File: src/rtl/gram_arbiter.sv
// Two-port round-robin arbiter that serializes a granted 16-bit byte address
// into the RAM's hi/lo address pipeline, performs the access and acknowledges.
module gram_arbiter #(
  parameter logic [15:0] GRAM_START_ADDRESS = 16'h0000,
  parameter logic [15:0] BANK_SIZE          = 16'h0400
) (
  input  logic        clk,
  input  logic        reset,
  input  logic        a_req,
  input  logic        a_we,
  input  logic [15:0] a_addr,
  input  logic [7:0]  a_wdata,
  output logic        a_ack,
  output logic [7:0]  a_rdata,
  output logic        a_err,
  input  logic        b_req,
  input  logic        b_we,
  input  logic [15:0] b_addr,
  input  logic [7:0]  b_wdata,
  output logic        b_ack,
  output logic [7:0]  b_rdata,
  output logic        b_err,
  output logic [7:0]  ram_rd_addr,
  output logic [7:0]  ram_wr_addr,
  output logic        ram_wr_en,
  output logic [7:0]  ram_wr_data,
  input  logic [7:0]  ram_rd_data
);

  typedef enum logic [2:0] {
    IDLE = 3'd0,
    HI   = 3'd1,
    LO   = 3'd2,
    XFER = 3'd3,
    RESP = 3'd4
  } state_t;

  state_t      state_r, state_s;
  logic        grant_r, grant_s;          // 0 = port A, 1 = port B
  logic        last_grant_r, last_grant_s;
  logic        we_r, we_s;
  logic        rej_r, rej_s;
  logic [15:0] addr_r, addr_s;
  logic [7:0]  wdata_r, wdata_s;

  logic        sel_b_s;
  logic        req_we_s;
  logic [15:0] req_addr_s;
  logic [7:0]  req_wdata_s;
  logic [16:0] offset_s;
  logic        in_win_s;

  logic [7:0]  ram_addr_s;
  logic        ram_wr_en_s;
  logic [7:0]  ram_wr_data_s;
  logic        a_ack_s, b_ack_s, a_err_s, b_err_s;
  logic [7:0]  a_rdata_s, b_rdata_s;

  // Candidate selection (round-robin on a tie) and 17-bit window check
  always_comb begin
    if (a_req && b_req) begin
      sel_b_s = ~last_grant_r;
    end else if (b_req) begin
      sel_b_s = 1'b1;
    end else begin
      sel_b_s = 1'b0;
    end
    req_we_s    = sel_b_s ? b_we    : a_we;
    req_addr_s  = sel_b_s ? b_addr  : a_addr;
    req_wdata_s = sel_b_s ? b_wdata : a_wdata;
    // Addresses below the window start wrap to a large 17-bit offset.
    offset_s    = {1'b0, req_addr_s} - {1'b0, GRAM_START_ADDRESS};
    in_win_s    = offset_s < {1'b0, BANK_SIZE};
  end

  // Next-state logic and transaction capture
  always_comb begin
    state_s      = state_r;
    grant_s      = grant_r;
    last_grant_s = last_grant_r;
    we_s         = we_r;
    rej_s        = rej_r;
    addr_s       = addr_r;
    wdata_s      = wdata_r;
    case (state_r)
      IDLE: begin
        if (a_req || b_req) begin
          grant_s      = sel_b_s;
          last_grant_s = sel_b_s;
          we_s         = req_we_s;
          addr_s       = req_addr_s;
          wdata_s      = req_wdata_s;
          rej_s        = ~in_win_s;
          state_s      = in_win_s ? HI : RESP;
        end else begin
          state_s = IDLE;
        end
      end
      HI:      state_s = LO;
      LO:      state_s = XFER;
      XFER:    state_s = RESP;
      RESP:    state_s = IDLE;
      default: state_s = IDLE;
    endcase
  end

  // Output values for the next cycle, derived from the state being entered
  always_comb begin
    ram_addr_s    = 8'h00;
    ram_wr_en_s   = 1'b0;
    ram_wr_data_s = 8'h00;
    case (state_s)
      HI:   ram_addr_s = addr_s[15:8];
      LO:   ram_addr_s = addr_s[7:0];
      XFER: begin
        ram_wr_en_s   = we_s;
        ram_wr_data_s = wdata_s;
      end
      default: ram_addr_s = 8'h00;
    endcase
    a_ack_s = (state_s == RESP) && !grant_s;
    b_ack_s = (state_s == RESP) && grant_s;
    a_err_s = a_ack_s && rej_s;
    b_err_s = b_ack_s && rej_s;
    a_rdata_s = a_rdata;
    b_rdata_s = b_rdata;
    if ((state_r == XFER) && !we_r) begin
      if (grant_r) begin
        b_rdata_s = ram_rd_data;
      end else begin
        a_rdata_s = ram_rd_data;
      end
    end else if ((state_r == IDLE) && (state_s == RESP)) begin
      if (grant_s) begin
        b_rdata_s = 8'hFF;
      end else begin
        a_rdata_s = 8'hFF;
      end
    end else begin
      a_rdata_s = a_rdata;
      b_rdata_s = b_rdata;
    end
  end

  // State, captured transaction and registered outputs
  always_ff @(posedge clk or posedge reset) begin
    if (reset) begin
      state_r      <= IDLE;
      grant_r      <= 1'b0;
      last_grant_r <= 1'b1;
      we_r         <= 1'b0;
      rej_r        <= 1'b0;
      addr_r       <= 16'h0000;
      wdata_r      <= 8'h00;
      ram_rd_addr  <= 8'h00;
      ram_wr_addr  <= 8'h00;
      ram_wr_en    <= 1'b0;
      ram_wr_data  <= 8'h00;
      a_ack        <= 1'b0;
      a_err        <= 1'b0;
      a_rdata      <= 8'h00;
      b_ack        <= 1'b0;
      b_err        <= 1'b0;
      b_rdata      <= 8'h00;
    end else begin
      state_r      <= state_s;
      grant_r      <= grant_s;
      last_grant_r <= last_grant_s;
      we_r         <= we_s;
      rej_r        <= rej_s;
      addr_r       <= addr_s;
      wdata_r      <= wdata_s;
      ram_rd_addr  <= ram_addr_s;
      ram_wr_addr  <= ram_addr_s;
      ram_wr_en    <= ram_wr_en_s;
      ram_wr_data  <= ram_wr_data_s;
      a_ack        <= a_ack_s;
      a_err        <= a_err_s;
      a_rdata      <= a_rdata_s;
      b_ack        <= b_ack_s;
      b_err        <= b_err_s;
      b_rdata      <= b_rdata_s;
    end
  end

endmodule

File: config.mk
export PLATFORM = asap7
export DESIGN_NAME = gram_arbiter
export DESIGN_NICKNAME = d
export VERILOG_FILES = /design/src/rtl/gram_arbiter.sv
export SDC_FILE = /design/constraint.sdc
export NUM_CORES = 1
export LEC_CHECK = 0
export ABC_AREA = 0
export BUFFER_PORTS_ARGS = -buffer_cell BUFx2_ASAP7_75t_R
export CAP_MARGIN = 10
export CORE_MARGIN = 0.5
export CORE_UTILIZATION = 56
export CORNER = BC
export DETAILED_ROUTE_END_ITERATION = 16
export PLACE_DENSITY = 0.93
export SYNTH_ARGS = -nofsm -noshare
export SYNTH_HDL_FRONTEND = slang
export SYNTH_SLANG_ARGS = --single-unit
File: constraint.sdc
# times in ps, capacitances in fF
create_clock -name clk -period 575 [get_ports clk]
set_input_delay 0 -clock clk [delete_from_list [all_inputs] [get_ports clk]]
set_output_delay 0 -clock clk [all_outputs]
set_load 1 [all_outputs]
Word-level counts from Yosys, hierarchy flattened
Cells that the tools add are included.

Bits in registers: 68. Output and inout bits: 45. Word-level logic and storage cells: 74.

Magnitude comparators: 1. Equality and inequality tests: 10. Multiplexer cells: 29. Bitwise operators: 2. Reductions and logical operators: 16.

Operators with widths (count): $mux 8 (12); $mux 16 (3); $lt 16x11->1 const B (1); $pmux 8 s2 (1); $eq 3x2->1 const B (4); $pmux 3 s4 (1); $mux 1 (10); $logic_and 1x1->1 (7); $eq 3x1->1 const B (2); $mux 3 (2); $reduce_and 3->1 (2); $ne 2x2->1 const B (2); $reduce_bool 2->1 (2); $eq 3x3->1 const B (1); $logic_not 3->1 (1); $logic_not 1->1 (2); $ne 2x1->1 const B (1); $not 1->1 (2); $reduce_and 2->1 (1); $logic_or 1x1->1 (1).

Depth between registers and ports, before layout
Gate-level depths: netlist of the first run.

Depth after elaboration: 11. Gate-level depth with buffers: 7. Gate-level depth less buffers: 6.

Worst setup path after synthesis of the first run
OpenSTA, ideal clock, no wires.

Path type: register to register. From: register state_r[0]. To: register a_rdata[0]. Setup time: 14.8 ps. Arrival: 187.4 ps. Required time: 560.2 ps. Setup slack: 372.8 ps. Stages on the path, launching flop included: 8. Path buffers: 1. Period minus slack after synthesis: 202.2 ps. Path through: DFFASRHQNx1 > AND3x4 > OAI21x1 > AOI22x1 > INVx3 > BUFx6f > NAND2x1 > OA211x2.

RTL lines: from (decl) (RTL line 38) `state_t state_r, state_s;`; from (signal assigned) (RTL line 166) `state_r <= state_s;`; $logic_not 3->1 (RTL line 85) `case (state_r)`; $mux 1 (RTL line 85); via grant_s (RTL line 39) `logic grant_r, grant_s;`; $ne 2x1->1 (no line); $reduce_and 3->1 (no line); to (signal assigned) (RTL line 179) `a_rdata <= a_rdata_s;`; to (decl) (RTL line 14) `output logic [7:0] a_rdata,`.

The timed path passes the listed nets, and every way through them passes these cells. A chain may end at the register's enable or synchronous reset.

Worst setup path after layout of the first run
From: register state_r[1]. To: register a_rdata[2].

Cells in the longest elaborated chain, start to end: 6.

RTL lines: $eq 3x2->1, or another cell as far along (RTL line 85, 127); $pmux 3 s4 (RTL line 85); $eq 3x3->1 (RTL line 133) `end else if ((state_r == IDLE) && (state_s == RESP)) begin`; $logic_and 1x1->1 (RTL line 133); $reduce_bool 2->1 (no line); $reduce_and 3->1 (no line).

Several ways; a longest one is shown, not always the timed one.

==> results of run 1 <==
-- per-layer routing --
metal | up-vias | wire (µm)
M7 | - | 0
M6 | 0 | 0
M5 | 0 | 67
M4 | 91 | 143
M3 | 416 | 645
M2 | 2043 | 316
M1 | 1431 | -
-- tightest hold or removal path: cells and delay by family --
kind / cells / cell delay [ps]
AO/OA/AOI/OAI: 1 / 16
AND/OR/NAND/NOR: 1 / 10
buffers and inverters: 2 / 22
-- state kept, by name, summed over array words and instances, names as in the netlist, 3 cells and up --
name	count
ram_wr_addr	8
wdata_r	8
b_rdata	8
addr_r	8
state_r	3
a_rdata	8
ram_wr_data	8
-- what timing repair did --
item                      4_1_cts  5_1_grt
hold endpoints to repair       38        8
setup buffers                   0        0
hold buffers                   90        2
-- path summary, 6_finish.rpt --
check,endpoint,depth (start not counted),startpoint
setup / recovery,a_rdata[2],6,state_r[1]
hold / removal,b_rdata[7],4,ram_rd_data[7]
setup reg to reg,a_rdata[2],6,state_r[1]
hold reg to reg,ram_wr_addr[4],1,addr_r[4]
max in group asynchronous,last_grant_r,3,reset
min in group asynchronous,b_rdata[0],3,reset
-- logic make-up after synthesis --
family	Yosys count	synth area share
buffers and inverters	87	0.106
and+or+nand+nor	84	0.171
AOI/OAI and AO/OA	83	0.204
DFF	60	0.518
other	1	0.000996
-- area by class of cell --
cell class | count | area (µm²)
Clock buffer | 14 | 1.65
Tap cell | 64 | 1.87
Inverter | 62 | 2.76
Timing Repair Buffer | 198 | 14.4
Tie cell | 60 | 2.62
Multi-Input combinational cell | 167 | 16.5
Fill cell | 291 | 13.5
Sequential cell | 60 | 22.7
-- through the flow --
step	cell area [µm²]	setup WS, ps	hold WS (ps)	total power [mW]	utilization
2_1_floorplan	46.5	373	10.3	0.546	-
3_3_place_gp	54.2	253	27.9	0.593	0.713
3_5_place_dp	54.2	248	28.0	0.601	0.713
4_1_cts	62.4	242	0.358	0.779	0.821
5_1_grt	62.6	221	1.55	0.818	0.823
6_report	62.6	224	4.18	0.800	0.823
-- cell usage after synthesis --
cell         number  share of area
NAND2x1          35          0.070
AND2x2            4         0.0080
AOI21x1          18          0.048
OR3x1            18          0.036
OA211x2          33          0.088
INVx3             1         0.0017
BUFx2            23          0.038
OAI21x1           2         0.0053
DFFASRHQNx1      60           0.52
INVx1            61          0.061
AND3x1            3         0.0060
NOR2x1           16          0.032
BUFx3             1         0.0020
OR4x1             4         0.0093
OR2x2             3         0.0060
AOI22x1           1         0.0033
TIEHIx1           1         0.0010
AO21x1           22          0.044
OA21x2            7          0.016
AND3x4            1         0.0046
BUFx6f            1         0.0033
-- report_power, final --
group,leakage [nW],switching [mW],internal (mW)
registers,6.85,0.0549,0.228
logic,22.0,0.194,0.201
clock network,1.30,0.0550,0.0673
total,30.1,0.303,0.497
==> impl_metrics.env, run 1 <==
export IMPL_insertion_delay_ps=45
export IMPL_dp_cells=519
export IMPL_track_usage=0.148
export IMPL_m3_usage=0.321
export IMPL_post_dp_hpwl_um=623
export IMPL_status="completed"
export IMPL_rsz0062_at_grt="false"
export IMPL_critPathKind="reg -> reg"
export IMPL_cts_clk_slew_worst_paths_ps=22
export IMPL_layout_drive_gt1_share=0.467
export IMPL_htreeDepth=3
export IMPL_dieWidth_um=9.86
export IMPL_finalWorstPathRequiredPeriod_ps=351
export IMPL_viasPerCell=6.37
export IMPL_cts_inserted_buffers=9
export IMPL_synth_yosys_seq_area_share=0.518
export IMPL_first_pass_iters=4
export IMPL_grt_busiest_layer="M3"
export IMPL_fin_skew_ps=4.06
export IMPL_clock_fmax_mhz=2850
export IMPL_synth_warnings=1
export IMPL_drv_slew=0
export IMPL_crit_slowest_cell="AOI22x1"
export IMPL_grtUsagem2=0.288
export IMPL_slew_headroom=0.346
export IMPL_cp_arrival_ps=391
export IMPL_antenna_cells=0
export IMPL_die_area_um2=97.1
export IMPL_grt_pass1_wl_um=1790
export IMPL_pwr_density_cell_nw_per_um2=12800
export IMPL_hp_class="in -> reg"
export IMPL_fin_cells=625
export IMPL_grt_overflow_total=0
export IMPL_port_buffers=106
export IMPL_nets=620
export IMPL_crit_chain="AND3x4 > OAI21x1 > AOI22x1 > INVx3 > OR3x1 > OA211x2"
export IMPL_power_leakage_nw=30.1
export IMPL_postRouteAntennaNets=0
export IMPL_routabilityCongestion=0.590
export IMPL_syn_area_um2=43.9
export IMPL_coreArea_um2=76.0
export IMPL_rows=32
export IMPL_die_h_um=9.86
export IMPL_num_vias=3981
export IMPL_finalHoldViolCount=0
export IMPL_post_cts_resized=0
export IMPL_io_pins=107
export IMPL_post_route_drc_count=0
export IMPL_setup_tns_final_ps=0
export IMPL_ys_ff_latch=60
export IMPL_avgSynthCellArea_um2=0.139
export IMPL_drt_wl_total_um=1170
export IMPL_slowest_delay_ps=95
export IMPL_cap_violations=0
export IMPL_setup_worst_path_start_class="register"
export IMPL_final_cell_mix="BUFx2 (207), INVx1 (60), DFFASRHQNx1 (60), TIEHIx1 (60), NAND2x1 (35)"
export IMPL_crit_fanout=22
export IMPL_endpoint_kind="register"
export IMPL_drtIter0Drc=107
export IMPL_period_share=0.610
export IMPL_grt_max_degree=61
export IMPL_synth_distinct_cells=21
export IMPL_vdd_drop_max_uv=3530
export IMPL_layout_commonest_cell="BUFx2"
export IMPL_grt_pass1_vias=3866
export IMPL_reg2reg_slack_ps=224
export IMPL_cts_root_buffer="BUFx2"
export IMPL_max_slew_worst_pin_slew_ps=209
export IMPL_path_buf_inv=1
export IMPL_crit_family="compound AO/OA/AOI/OAI gates"
export IMPL_setup_viol=0
export IMPL_numClockSinks=60
export IMPL_areaGrowthSynthToFinish_pct=42.4
export IMPL_wl_per_cell_um=1.88
export IMPL_grt_use_m4=0.0551
export IMPL_cts_tree="built"
export IMPL_clock_path_buffers=2
export IMPL_initial_core_util=0.578
export IMPL_netlist_instances=315
export IMPL_required_ps=615
Power figures use the tool's default switching activity.
==> inputs of run 2 (changes only) <==
Settings changed: ABC_AREA 0 to 1, CORE_UTILIZATION 56 to 52, PLACE_DENSITY 0.93 to 0.88.
Clock period 575 ps to 360 ps, I/O delays scaled along.
==> impl_metrics.env, run 2 <==
export IMPL_coreArea_um2=84.3
export IMPL_layout_commonest_cell="BUFx2"
export IMPL_crit_top_cell="AOI21x1"
export IMPL_cap_violations=0
export IMPL_antenna_cells=0
export IMPL_grt_overflow_total=0
export IMPL_num_vias=3684
export IMPL_power_frac_seq=0.348
export IMPL_ys_ff_latch=60
export IMPL_setup_viol=0
export IMPL_switching_share=0.398
export IMPL_power_leakage_nw=31.7
export IMPL_p_int_mw=0.751
export IMPL_top_layer_used="M5"
export IMPL_cp_arrival_ps=301
export IMPL_initial_core_util=0.527
export IMPL_post_route_util=0.760
export IMPL_endpoint_kind="register"
export IMPL_numClockSinks=60
export IMPL_nets=631
export IMPL_reg2reg_depth=5
export IMPL_grt_pass1_wl_um=1530
export IMPL_dp_slack_ps=92.8
export IMPL_setup_tns_final_ps=0
export IMPL_async_flop_share=1.00
export IMPL_combinationalPowerShare=0.491
export IMPL_p_sw_mw=0.497
export IMPL_setup_worst_path_start_class="register"
export IMPL_period_share=0.751
export IMPL_grt_max_degree=61
export IMPL_reg2reg_to="a_rdata[7]"
export IMPL_cts_clk_slew_worst_paths_ps=21
export IMPL_avgSynthCellArea_um2=0.141
export IMPL_post_route_drc_count=0
export IMPL_wl_per_cell_um=1.46
export IMPL_synth_yosys_seq_area_share=0.512
export IMPL_wl_m3_um=498
export IMPL_routabilityCongestion=0.522
export IMPL_clock_path_buffers=2
export IMPL_reg2reg_slack_ps=90
export IMPL_dieWidth_um=10.2
export IMPL_drtIter0Drc=85
export IMPL_rsz0062_at_grt="false"
export IMPL_m2_length_um=292
export IMPL_power_frac_clock=0.161
export IMPL_power_total_mw=1.25
export IMPL_finalWorstPathRequiredPeriod_ps=270
export IMPL_drt_wl_total_um=936
export IMPL_slew_headroom=0.354
export IMPL_die_area_um2=105
export IMPL_post_cts_resized=0
export IMPL_fin_ws_ps=89.6
export IMPL_htreeDepth=3
export IMPL_yosys_most_used_dff="DFFASRHQNx1"
export IMPL_synth_area_top_cells="DFFASRHQNx1 (51%), AOI21x1 (9.7%), NOR2x1 (7.3%), INVx1 (5.8%), OAI21x1 (5.3%)"
export IMPL_postRouteAntennaNets=0
export IMPL_slowest_delay_ps=67
export IMPL_pwr_density_cell_nw_per_um2=19500
export IMPL_crit_chain="AND3x1 > NAND2x2 > AOI21x1 > OAI21x1 > AOI21x1"
export IMPL_rows=34
export IMPL_port_buffers=106
export IMPL_vdd_drop_max_uv=5520
export IMPL_syn_area_um2=44.4
export IMPL_rr_startpoint="state_r[1]"
export IMPL_critPathKind="reg -> reg"
export IMPL_netlist_instances=315
export IMPL_crit_slowest_cell="DFFASRHQNx1"
export IMPL_synth_most_common_cell="DFFASRHQNx1"
export IMPL_crit_family="compound AO/OA/AOI/OAI gates"
export IMPL_required_ps=391
export IMPL_post_dp_hpwl_um=649
export IMPL_crit_fanout=23
export IMPL_fin_skew_ps=3.48
export IMPL_yosys_area_top_type="DFFASRHQNx1"
export IMPL_final_cell_mix="BUFx2 (212), DFFASRHQNx1 (60), TIEHIx1 (60)"
export IMPL_cts_setup_buffers=0
export IMPL_holdWs_ps=0.330
export IMPL_cts_root_buffer="BUFx2"
export IMPL_synth_warnings=1
export IMPL_cts_inserted_buffers=9
export IMPL_drv_slew=0
export IMPL_track_usage=0.119
export IMPL_layout_drive_gt1_share=0.434
export IMPL_areaGrowthSynthToFinish_pct=44.2
export IMPL_m4_length_um=98
export IMPL_io_pins=107
export IMPL_first_pass_iters=4
export IMPL_insertion_delay_ps=45
export IMPL_status="completed"
export IMPL_die_h_um=10.2
export IMPL_finalHoldViolCount=0
export IMPL_viasPerCell=5.74
export IMPL_max_slew_worst_pin_slew_ps=207
export IMPL_synth_distinct_cells=19
export IMPL_path_buf_inv=0
export IMPL_yosysTopAreaCellShare=0.512
export IMPL_grt_pass1_vias=3552
export IMPL_synth_common_cells="DFFASRHQNx1 (60), INVx1 (59), AOI21x1 (37), NOR2x1 (37), OAI21x1 (20)"
export IMPL_clock_fmax_mhz=3700
export IMPL_cts_tree="built"
export IMPL_hp_class="in -> async"
## run 2: per-stage QoR
stage | instance area (µm²) | std cells
floorplan | 47.0 | 374
global placement | 55.2 | 529
detailed placement | 55.2 | 529
CTS | 63.8 | 639
global route | 64.0 | 642
finish | 64.0 | 642
## run 2: worst reg2reg max path, stage delays in order (launching register included)
cell and delay [ps]:
DFFASRHQNx1 67, AND3x1 49, NAND2x2 44, AOI21x1 45
OAI21x1 35, AOI21x1 17
## run 2: metal layers
| metal | vias to the layer above | global-route usage |
|---|---|---|
| M1 | 1431 | - |
| M2 | 1924 | 0.241 |
| M3 | 261 | 0.256 |
| M4 | 68 | 0.0365 |
| M5 | 0 | 0.0458 |
| M6 | 0 | 0 |
| M7 | - | 0 |
## run 2: cell families after synthesis
| logic type | after synthesis | share of synthesized area |
|---|---|---|
| compound gates | 81 | 0.200 |
| flops | 60 | 0.512 |
| simple gates | 91 | 0.187 |
| buf+inv | 82 | 0.0998 |
| other cells | 1 | 0.000985 |
## run 2: worst max-delay path by stage
stage / startpoint / end / slack, ps / cells after the start
5_1_grt: state_r[1] / a_rdata[0] / 78 / 5
3_3_place_gp: state_r[1] / a_rdata[6] / 103 / 5
6_report: state_r[1] / a_rdata[7] / 90 / 5
3_5_place_dp: state_r[1] / a_rdata[7] / 93 / 5
2_1_floorplan: state_r[2] / a_rdata[0] / 179 / 7
4_1_cts: state_r[1] / a_rdata[7] / 90 / 5
## run 2: power by group through the flow
stage                     combinational (mW)  sequential [mW]  clock (mW)
after floorplan                        0.461            0.425           0
after global placement                 0.522            0.438           0
after detailed placement               0.531            0.442           0
after CTS                              0.606            0.434       0.201
after global routing                   0.641            0.439       0.210
final                                  0.612            0.434       0.201
## run 2: area by class of cell
type | instances | area (µm²)
Sequential cell | 60 | 22.7
Fill cell | 400 | 20.2
Multi-Input combinational cell | 172 | 17.2
Timing Repair Buffer | 206 | 15.1
Inverter | 60 | 2.65
Tie cell | 60 | 2.62
Tap cell | 68 | 1.98
Clock buffer | 14 | 1.65
Clock inverter | 2 | 0.146
## run 2: what timing repair did
action,4_1_cts,5_1_grt
hold endpoints to repair,47,3
hold buffers,94,3
setup endpoints to repair,0,0
